--- src/rtl/ddrrx_pkg.sv ---
// Shared types and sizing helpers for the DDR receive word assembler.
// Optional DDRRX_BYTESWAP_EN (in ddr_word_rx) reverses byte order at the FIFO input.
package ddrrx_pkg;

  typedef enum logic [1:0] {
    IDLE    = 2'd0,
    LATENCY = 2'd1,
    CAPTURE = 2'd2,
    DRAIN   = 2'd3
  } state_t;

  // Half-samples per assembled word.
  function automatic int halves(input int wordw, input int width);
    return wordw / width;
  endfunction

  // FIFO entry carries the word plus its last-of-frame flag.
  function automatic int entry_w(input int wordw);
    return wordw + 1;
  endfunction

endpackage

--- src/rtl/ddr_word_rx_sfifo.sv ---
// Synchronous FIFO, depth 2**LG, with full/empty flags and occupancy count.
// A pop on a full FIFO frees the slot for a same-cycle push.
module sfifo #(
  parameter int DW = 33,
  parameter int LG = 2
) (
  input  logic          i_clk,
  input  logic          i_reset,
  input  logic          i_wr,
  input  logic [DW-1:0] i_wdata,
  input  logic          i_rd,
  output logic [DW-1:0] o_rdata,
  output logic          o_full,
  output logic          o_empty,
  output logic [LG:0]   o_count
);

  localparam int DEPTH = 1 << LG;
  localparam logic [LG:0] DEPTH_C = (LG+1)'(DEPTH);

  logic [DW-1:0] mem_r [0:DEPTH-1];
  logic [LG-1:0] wr_ptr_r;
  logic [LG-1:0] rd_ptr_r;
  logic [LG:0]   count_r;
  logic          do_rd_s;
  logic          do_wr_s;

  assign do_rd_s = i_rd && (count_r != (LG+1)'(0));
  assign do_wr_s = i_wr && ((count_r != DEPTH_C) || do_rd_s);

  // Storage array; contents are don't-care until written.
  always_ff @(posedge i_clk) begin
    if (do_wr_s) begin
      mem_r[wr_ptr_r] <= i_wdata;
    end
  end

  // Pointer and occupancy tracking.
  always_ff @(posedge i_clk) begin
    if (i_reset) begin
      wr_ptr_r <= '0;
      rd_ptr_r <= '0;
      count_r  <= '0;
    end else begin
      if (do_wr_s) begin
        wr_ptr_r <= wr_ptr_r + LG'(1);
      end
      if (do_rd_s) begin
        rd_ptr_r <= rd_ptr_r + LG'(1);
      end
      case ({do_wr_s, do_rd_s})
        2'b10:   count_r <= count_r + (LG+1)'(1);
        2'b01:   count_r <= count_r - (LG+1)'(1);
        default: count_r <= count_r;
      endcase
    end
  end

  assign o_rdata = mem_r[rd_ptr_r];
  assign o_full  = (count_r == DEPTH_C);
  assign o_empty = (count_r == (LG+1)'(0));
  assign o_count = count_r;

endmodule

--- src/rtl/ddr_word_rx.sv ---
// DDR receive word assembler: skips latency cycles, optionally drops one half-sample,
// packs half-samples into words and queues them. DDRRX_BYTESWAP_EN reverses byte order.
module ddr_word_rx
  import ddrrx_pkg::*;
#(
  parameter int WIDTH  = 4,
  parameter int WORDW  = 32,
  parameter int LGFIFO = 2
) (
  input  logic               i_clk,
  input  logic               i_reset,
  input  logic               i_start,
  input  logic [3:0]         i_lat,
  input  logic               i_phase,
  input  logic [7:0]         i_nwords,
  input  logic               i_en,
  input  logic [2*WIDTH-1:0] i_ddr,
  output logic               o_valid,
  input  logic               i_ready,
  output logic [WORDW-1:0]   o_data,
  output logic               o_last,
  output logic               o_busy,
  output logic               o_overflow
);

  // HALVES must be at least 2 so a cycle completes at most one word.
  localparam int HALVES = halves(WORDW, WIDTH);
  localparam int HCW    = $clog2(HALVES + 1);
  localparam int EW     = entry_w(WORDW);

  state_t             state_r, state_s;
  logic [3:0]         lat_r, lat_s;
  logic               first_r, first_s;
  logic [7:0]         wcnt_r, wcnt_s;
  logic [WORDW-1:0]   sr_r, sr_s;
  logic [HCW-1:0]     hcnt_r, hcnt_s;
  logic               push_r, push_s;
  logic [WORDW-1:0]   word_r, word_s;
  logic               last_r, last_s;
  logic               overflow_r;
  logic [WIDTH-1:0]   half_s;
  logic               take_s;
  logic               stop_s;
  logic [WORDW-1:0]   fifo_word_s;
  logic [EW-1:0]      fifo_rdata_s;
  logic               fifo_full_s;
  logic               fifo_empty_s;
  logic [LGFIFO:0]    fifo_count_s;
  logic               pop_s;

  assign pop_s = !fifo_empty_s && i_ready;

  // Frame sequencing and half-sample packing.
  always_comb begin
    state_s = state_r;
    lat_s   = lat_r;
    first_s = first_r;
    wcnt_s  = wcnt_r;
    sr_s    = sr_r;
    hcnt_s  = hcnt_r;
    push_s  = 1'b0;
    word_s  = word_r;
    last_s  = last_r;
    half_s  = '0;
    take_s  = 1'b0;
    stop_s  = 1'b0;
    case (state_r)
      IDLE: begin
        if (i_start) begin
          lat_s   = i_lat;
          first_s = i_phase;
          wcnt_s  = i_nwords;
          hcnt_s  = '0;
          if (i_nwords == 8'd0) begin
            state_s = IDLE;
          end else if (i_lat == 4'd0) begin
            state_s = CAPTURE;
          end else begin
            state_s = LATENCY;
          end
        end else begin
          state_s = IDLE;
        end
      end
      LATENCY: begin
        if (i_en) begin
          lat_s   = lat_r - 4'd1;
          state_s = (lat_r == 4'd1) ? CAPTURE : LATENCY;
        end else begin
          state_s = LATENCY;
        end
      end
      CAPTURE: begin
        if (i_en) begin
          first_s = 1'b0;
          // Upper half first; phase drops the very first upper half of the frame.
          for (int h = 0; h < 2; h++) begin
            half_s = (h == 0) ? i_ddr[2*WIDTH-1:WIDTH] : i_ddr[WIDTH-1:0];
            take_s = !stop_s && !((h == 0) && first_r);
            if (take_s) begin
              sr_s = {sr_s[WORDW-WIDTH-1:0], half_s};
              if (hcnt_s == HCW'(HALVES - 1)) begin
                hcnt_s = '0;
                push_s = 1'b1;
                word_s = sr_s;
                last_s = (wcnt_s == 8'd1);
                wcnt_s = wcnt_s - 8'd1;
                if (wcnt_s == 8'd0) begin
                  stop_s  = 1'b1;
                  state_s = DRAIN;
                end else begin
                  state_s = CAPTURE;
                end
              end else begin
                hcnt_s = hcnt_s + HCW'(1);
              end
            end else begin
              half_s = '0;
            end
          end
        end else begin
          state_s = CAPTURE;
        end
      end
      DRAIN: begin
        // Leave as soon as the FIFO is, or is about to be, empty with nothing pending.
        if (!push_r && (fifo_empty_s ||
                        ((fifo_count_s == (LGFIFO+1)'(1)) && pop_s))) begin
          state_s = IDLE;
        end else begin
          state_s = DRAIN;
        end
      end
      default: begin
        state_s = IDLE;
      end
    endcase
  end

  // State and datapath registers.
  always_ff @(posedge i_clk) begin
    if (i_reset) begin
      state_r <= IDLE;
      lat_r   <= 4'd0;
      first_r <= 1'b0;
      wcnt_r  <= 8'd0;
      sr_r    <= '0;
      hcnt_r  <= '0;
      push_r  <= 1'b0;
      word_r  <= '0;
      last_r  <= 1'b0;
    end else begin
      state_r <= state_s;
      lat_r   <= lat_s;
      first_r <= first_s;
      wcnt_r  <= wcnt_s;
      sr_r    <= sr_s;
      hcnt_r  <= hcnt_s;
      push_r  <= push_s;
      word_r  <= word_s;
      last_r  <= last_s;
    end
  end

  // Sticky overflow: cleared by an accepted start, set when a word finds no room.
  always_ff @(posedge i_clk) begin
    if (i_reset) begin
      overflow_r <= 1'b0;
    end else if ((state_r == IDLE) && i_start) begin
      overflow_r <= 1'b0;
    end else if (push_r && fifo_full_s && !pop_s) begin
      overflow_r <= 1'b1;
    end else begin
      overflow_r <= overflow_r;
    end
  end

`ifdef DDRRX_BYTESWAP_EN
  // First received byte lands in bits [7:0].
  always_comb begin
    fifo_word_s = '0;
    for (int b = 0; b < WORDW / 8; b++) begin
      fifo_word_s[8*b +: 8] = word_r[WORDW-8-8*b +: 8];
    end
  end
`else
  assign fifo_word_s = word_r;
`endif

  sfifo #(
    .DW (EW),
    .LG (LGFIFO)
  ) u_fifo (
    .i_clk   (i_clk),
    .i_reset (i_reset),
    .i_wr    (push_r),
    .i_wdata ({last_r, fifo_word_s}),
    .i_rd    (pop_s),
    .o_rdata (fifo_rdata_s),
    .o_full  (fifo_full_s),
    .o_empty (fifo_empty_s),
    .o_count (fifo_count_s)
  );

  assign o_valid    = !fifo_empty_s;
  assign o_data     = fifo_empty_s ? '0 : fifo_rdata_s[WORDW-1:0];
  assign o_last     = fifo_empty_s ? 1'b0 : fifo_rdata_s[WORDW];
  assign o_busy     = (state_r != IDLE);
  assign o_overflow = overflow_r;

endmodule

--- config.mk ---
export PLATFORM = asap7
export DESIGN_NAME = ddr_word_rx
export DESIGN_NICKNAME = d
export VERILOG_FILES = /design/src/rtl/ddrrx_pkg.sv /design/src/rtl/ddr_word_rx_sfifo.sv /design/src/rtl/ddr_word_rx.sv
export SDC_FILE = /design/constraint.sdc
export NUM_CORES = 1
export LEC_CHECK = 0
export BUFFER_PORTS_ARGS = -buffer_cell BUFx2_ASAP7_75t_R
export CORE_ASPECT_RATIO = 0.8
export CORE_MARGIN = 1
export CORE_UTILIZATION = 55
export CORNER = WC
export CTS_CLUSTER_SIZE = 8
export DETAILED_ROUTE_END_ITERATION = 8
export GPL_ROUTABILITY_DRIVEN = 0
export HOLD_SLACK_MARGIN = 3.0
export PLACE_DENSITY = 0.85
export SYNTH_ARGS = -nofsm -noshare
export SYNTH_HDL_FRONTEND = slang
export SYNTH_SLANG_ARGS = --single-unit
--- constraint.sdc ---
# times in ps, capacitances in fF
create_clock -name i_clk -period 1010 [get_ports i_clk]
set_input_delay 202 -clock i_clk [delete_from_list [all_inputs] [get_ports i_clk]]
set_output_delay 202 -clock i_clk [all_outputs]
set_load 1 [all_outputs]
==> results by group, run 1 <==
Critical path
  • Total buffers and inverters traversed by the critical path: 2
  • Crit Reg-Reg Startpoint: first_r
  • Chain of cells forming the critical path: BUFx5, NAND2x1, OA211x2, OA21x2, BUFx2
  • Number of cell instances on the worst register-to-register path: 6
  • Reg-to-reg setup timing slack: 286 ps
  • Crit path required time: 808 ps
  • Crit path capture type: primary output
  • Data arrival time of the worst path: 622 ps
  • Slowest stage cell on the critical path: DFFHQNx3_ASAP7_75t_R
  • Top cell family by delay on the critical path: flip-flops
  • Worst Setup Start Kind: flop
  • Delay contributed by the slowest stage of the critical path: 168 ps
  • Highest fanout seen on the critical path: 53
  • Crit Reg-Reg Endpoint: fifo_word_s[29]
  • Critical path start-end classification: flop to primary output

STA
  • Fmax: 1210 MHz
  • Final setup violation count: 0
  • Max-slew violation count: 0
  • Final Hold Fails: 0
  • Worst slew margin relative to its limit: 0.133
  • Final Critical Period: 824 ps
  • Crit share post-route: 0.816
  • Measured slew at the worst slew-check pin: 277 ps
  • Worst setup skew after layout: 10.7 ps
  • Final total negative setup slack: 0 ps
  • Unrepaired setup endpoints after global routing: no

Flow run
  • Max Cap Viol: 0

Detailed routing
  • Number of iterations in the first detailed-routing pass: 4
  • Routed length per placed instance: 2.20 um
  • Post-detailed-route via-to-cell ratio: 8.03
  • Antenna viol nets, final: 0
  • Number of vias after detailed routing: 11200
  • Final routed DRC violation total: 0
  • Detailed-route wire length: 3080 um
  • Iteration-0 DRC count of the detailed router: 282

Global route
  • Pin count of the biggest net entering global routing: 67
  • Vias in the first global route: 9809
  • Wire length of the first global-routing pass: 4900 um
  • Sum of overflow across all layers after global routing: 0
  • Global-route usage over all layers: 0.0975

Clock network
  • Post-cts gate resize count: 0
  • TritonCTS clock tree: done
  • CTS root buf: BUFx4_ASAP7_75t_R
  • Clk Latency, worst-skew pair: 149 ps
  • H-tree levels: 1
  • Total number of clock tree sinks: 223
  • Clock buffers created by TritonCTS: 31
  • Post CTS Setup Buffer Count: 0
  • Number of hold buffers added after cts: 0
  • Clock-pin slew of the registers on the worst-case setup and hold paths: 22 ps
  • Maximum root-to-sink buffer count: 3

Synth
  • Total standard cell area after synthesis: 165 um2
  • Sequential-to-total area share from yosys stat: 0.393
  • Seq cells post-synth: 223
  • Synthesized net count: 1292
  • Synthesized netlist cell count: 1266
  • Count of synthesis-stage warnings from yosys: 1
  • Mean Syn Cell Area: 0.131 um2
  • Number of unique standard cell types used by synthesis: 36

Placement
  • Detailed placer's ending HPWL: 2030 um
  • Area after detailed placement: 166 um2
  • Buffers added on ports: 61

Floorplanning
  • Starting Density: 0.556
  • Total number of placement rows: 57
  • Die X: 21.4 um
  • Overall die height: 17.5 um
  • Area of the placeable core: 298 um2
  • Top-Level Pins: 62
  • Area of the die: 375 um2

Final layout
  • Layout filler cell count: 1425
  • Most common library cell in the layout ignoring fill and taps: DFFHQNx1_ASAP7_75t_R
  • Share of cells above drive strength 1: 0.366
  • Final non-filler cell area: 173 um2
  • Commonest cells after routing, fill and taps aside: 221 x DFFHQNx1_ASAP7_75t_R, 156 x NAND2x1_ASAP7_75t_R, 137 x OA21x2_ASAP7_75t_R
  • Antenna cells: 0
  • Post-layout net count: 1287
  • Fin util: 0.581
  • Growth of design area from synthesis to finish: 4.50%

Outcome
  • Result of the run: finished clean

Power
  • Power per standard cell area: 2350 nW/um2
  • VDD IR max: 1140 uV
  • Static leakage: 2380 nW

Worst hold path
  • Hold Path Stages: 1
  • Hold Path End: u_fifo.mem_r[0][13]
  • Worst hold start: u_fifo.mem_r[0][13]
  • Worst Hold Class: flop to flop
## state kept, by name (all words and copies together), names as in the netlist, 2 cells and up, named ones only
register and flops:
fifo_word_s 32, hcnt_r 4, lat_r 4, sr_r 28
state_r 2, u_fifo.mem_r 132, u_fifo.o_count 3, u_fifo.rd_ptr_r 2
u_fifo.wr_ptr_r 2, wcnt_r 8
## cell usage after synthesis (all sizes together)
master	number	share of area
DFFHQN	223	0.39
NAND2	156	0.082
OA21	137	0.084
BUF	116	0.055
OA211	105	0.074
INV	98	0.026
AND3	91	0.048
AOI21	83	0.059
AND2	60	0.032
AOI211	53	0.056
OR3	35	0.019
AO21	21	0.011
OR2	21	0.012
NOR2	13	0.0069
OAI21	9	0.0063
AO221	8	0.0070
OR4	6	0.0037
AND4	5	0.0031
AND5	5	0.0035
XNOR2	4	0.0039
AOI22	3	0.0026
NOR3	3	0.0029
AO22	2	0.0016
AO32	2	0.0014
XOR2	2	0.0019
NAND3	1	0.00097
OA22	1	0.00088
OA33	1	0.00088
OAI22	1	0.00088
OR5	1	0.00070
## where the power goes
| group | leakage [nW] | switching (mW) | total (mW) | internal, mW |
|---|---|---|---|---|
| registers | 619 | 0.00312 | 0.213 | 0.209 |
| clock network | 124 | 0.0728 | 0.170 | 0.0975 |
| logic | 1640 | 0.0118 | 0.0233 | 0.00985 |
## final cells by class
| type | count | area [um2] | area share |
|---|---|---|---|
| clock buffer | 57 | 7.10 | 0.0411 |
| clock inverter | 1 | 0.117 | 0.000674 |
| inverter | 98 | 4.32 | 0.0250 |
| multi-input combinational | 829 | 87.1 | 0.504 |
| sequential | 223 | 65.1 | 0.376 |
| tap | 114 | 3.32 | 0.0192 |
| timing repair buffer | 78 | 5.93 | 0.0343 |
## logic make-up after synthesis
kind of cell,Yosys count,share of synthesized area
AOI/OAI and AO/OA,426,0.306
xor gates and xnor gates,6,0.00581
buffers and inverters,214,0.0809
DFF,223,0.393
and+or+nand+nor,397,0.215
## metal layers
metal  vias up  GRT usage  routed length (um)  part of all wire
M5           0     0.0146                  68             0.022
M3         674      0.184                1410              0.46
M4          71     0.0195                 329              0.11
M2        6118      0.258                1270              0.41
M6           0          0                   0                 0
M7           -          0                   0                 0
M1        4381          -                   -                 -
## worst max-delay path by stage
stage                       start         endpoint  slack [ps]  cells past startpoint
after floorplan              flop       o_data[10]         482                      6
after global placement       i_en  fifo_word_s[26]         333                      7
after detailed placement  first_r  fifo_word_s[17]         312                      6
after CTS                    flop        o_data[5]         189                      5
after global routing         flop        o_data[2]         165                      5
final                        flop        o_data[7]         186                      5
## stage by stage
step	setup WS, ps	hold WS, ps	instances	power [mW]
5_1_grt	165	76.0	1400	0.415
3_5_place_dp	312	81.5	1342	0.243
6_report	186	81.0	1400	0.407
3_3_place_gp	333	79.8	1342	0.242
4_1_cts	189	81.6	1400	0.407
2_1_floorplan	482	77.0	1266	0.240
No activity file was read; power rests on OpenSTA's default activity.
==> run 2: changes to the inputs <==
PLACE_DENSITY = 0.88   (was 0.85)
clock period = 730 ps   (was 1010 ps; I/O delays follow)
==> run 2 against run 1 <==
Effect of this change:
- clock power rose by 31%
- power increased by 35%
- non-clock buffer count grew 5
- worst setup slack worse by 160 ps
- final area down 0.19%
- register-to-register slack got worse by 150 ps
- routed wire length rose by 0.88%
==> results by group, run 2 (synthesis results as in run 1) <==
Detailed routing
  • Post-detailed-route via-to-cell ratio: 8.00
  • Antenna viol nets, final: 0
  • M2 layer wirelength in the final routing: 1250 um
  • Final routed DRC violation total: 0
  • Wire length on M4: 323 um
  • Number of vias after detailed routing: 11200
  • Routed length per placed instance: 2.23 um
  • Highest signal layer in the routed design: M5
  • Number of iterations in the first detailed-routing pass: 4
  • M3 wire length: 1470 um
  • Iteration-0 DRC count of the detailed router: 285
  • Detailed-route wire length: 3110 um

Floorplanning
  • Die X: 21.4 um
  • Starting Density: 0.556
  • Overall die height: 17.5 um
  • Area of the placeable core: 298 um2
  • Area of the die: 375 um2
  • Total number of placement rows: 57
  • Top-Level Pins: 62

Final layout
  • Most common library cell in the layout ignoring fill and taps: DFFHQNx1_ASAP7_75t_R
  • Commonest cells after routing, fill and taps aside: 222 x DFFHQNx1_ASAP7_75t_R, 156 x NAND2x1_ASAP7_75t_R, 137 x OA21x2_ASAP7_75t_R
  • Register with the most flip-flops: u_fifo.mem_r
  • Fin util: 0.580
  • Max reg flops: 132
  • Share of cells above drive strength 1: 0.363
  • Count of placed standard cells in the final layout, fillers left out: 1395
  • Post-layout net count: 1292
  • Antenna cells: 0
  • Growth of design area from synthesis to finish: 4.30%

Clock network
  • Clk Latency, worst-skew pair: 151 ps
  • TritonCTS clock tree: done
  • Number of hold buffers added after cts: 0
  • Clock-pin slew of the registers on the worst-case setup and hold paths: 22 ps
  • Maximum root-to-sink buffer count: 3
  • H-tree levels: 1
  • Post CTS Setup Buffer Count: 0
  • CTS root buf: BUFx4_ASAP7_75t_R
  • Post-cts gate resize count: 0
  • Clock buffers created by TritonCTS: 31
  • Total number of clock tree sinks: 223

STA
  • Final Hold Fails: 0
  • Final setup violation count: 0
  • Measured slew at the worst slew-check pin: 241 ps
  • Final total negative setup slack: 0 ps
  • Fmax: 1420 MHz
  • Crit share post-route: 0.965
  • Worst slew margin relative to its limit: 0.247
  • Max-slew violation count: 0
  • Worst setup slack after layout: 25.9 ps
  • Final Critical Period: 704 ps
  • Unrepaired setup endpoints after global routing: no
  • Worst setup skew after layout: 10.4 ps

Global route
  • Vias in the first global route: 9926
  • Sum of overflow across all layers after global routing: 0
  • Pin count of the biggest net entering global routing: 67
  • Global-route usage over all layers: 0.0993
  • Wire length of the first global-routing pass: 4990 um

Outcome
  • Result of the run: finished clean

Critical path
  • Crit path capture type: primary output
  • Number of cell instances on the worst register-to-register path: 6
  • Highest fanout seen on the critical path: 34
  • Crit Reg-Reg Endpoint: fifo_word_s[25]
  • Critical path start-end classification: flop to primary output
  • Reg-to-reg setup timing slack: 134 ps
  • Crit Reg-Reg Startpoint: first_r
  • Data arrival time of the worst path: 558 ps
  • Worst Setup Start Kind: flop
  • Crit path required time: 584 ps

Flow run
  • Max Cap Viol: 0

Worst hold path
  • Hold Path End: first_r
  • Worst Hold Class: input pin to flop
  • Worst hold start: i_phase
  • Hold Path Stages: 3

Power
  • VDD IR max: 1230 uV
  • Share of total power in the clock network: 0.407
  • Power Internal: 0.428 mW
  • Sequential power share: 0.535
  • Power per standard cell area: 3180 nW/um2
  • Logic pwr share: 0.058
  • Sw power: 0.119 mW
  • Static leakage: 2380 nW
  • Switching share of total power: 0.217

Placement
  • Buffers added on ports: 61
  • # placed instances: 1347
  • Detailed placer's ending HPWL: 2020 um
  • Pre-CTS WS: 163 ps
[run 2: changes by cell type in the layout (fill, tap and decap cells not counted), sizes merged]
cell | before | now
BUF | 135 | 130
[run 2: worst max-delay path by stage]
| stage | from | end | slack, ps | cells past startpoint |
|---|---|---|---|---|
| floorplan | flop | o_data[10] | 258 | 6 |
| global placement | first_r | fifo_word_s[21] | 174 | 6 |
| detailed placement | first_r | fifo_word_s[18] | 163 | 6 |
| CTS | flop | o_data[28] | 24 | 4 |
| global route | flop | o_data[28] | 1 | 5 |
| finish | flop | o_data[23] | 26 | 5 |
[run 2: final cells by class]
type                       count  area [um2]
multi-input combinational    829        87.1
fill                        1372         125
sequential                   223        65.1
clock inverter                 1       0.117
tap                          114        3.32
timing repair buffer          83        6.34
clock buffer                  47        6.37
inverter                      98        4.32
[run 2: worst max-delay path, stage by stage (launching register included)]
cell                  delay (ps)
DFFHQNx3_ASAP7_75t_R         147
BUFx5_ASAP7_75t_R             97
NAND2x1_ASAP7_75t_R           25
OA211x2_ASAP7_75t_R           58
OA21x2_ASAP7_75t_R            38
BUFx2_ASAP7_75t_R             31
[run 2: power groups by stage]
stage	registers (mW)	clock network, mW	logic, mW
6_report	0.294	0.223	0.0321
5_1_grt	0.294	0.235	0.0335
4_1_cts	0.293	0.224	0.0319
3_5_place_dp	0.303	0	0.0318
3_3_place_gp	0.303	0	0.0316
2_1_floorplan	0.302	0	0.0295
[run 2: through the flow]
stage,instance area (um2),power [mW],hold slack (ps)
after global placement,166,0.334,79.5
after global routing,173,0.562,22.1
after CTS,173,0.549,27.4
after floorplan,165,0.331,77.0
after detailed placement,166,0.335,81.5
final,173,0.549,31.7
[run 2: per-layer routing]
layer	vias to the layer above	track usage
M3	626	0.195
M2	6070	0.255
M1	4381	-
M4	77	0.0203
M5	0	0.0134
M6	0	0
M7	-	0
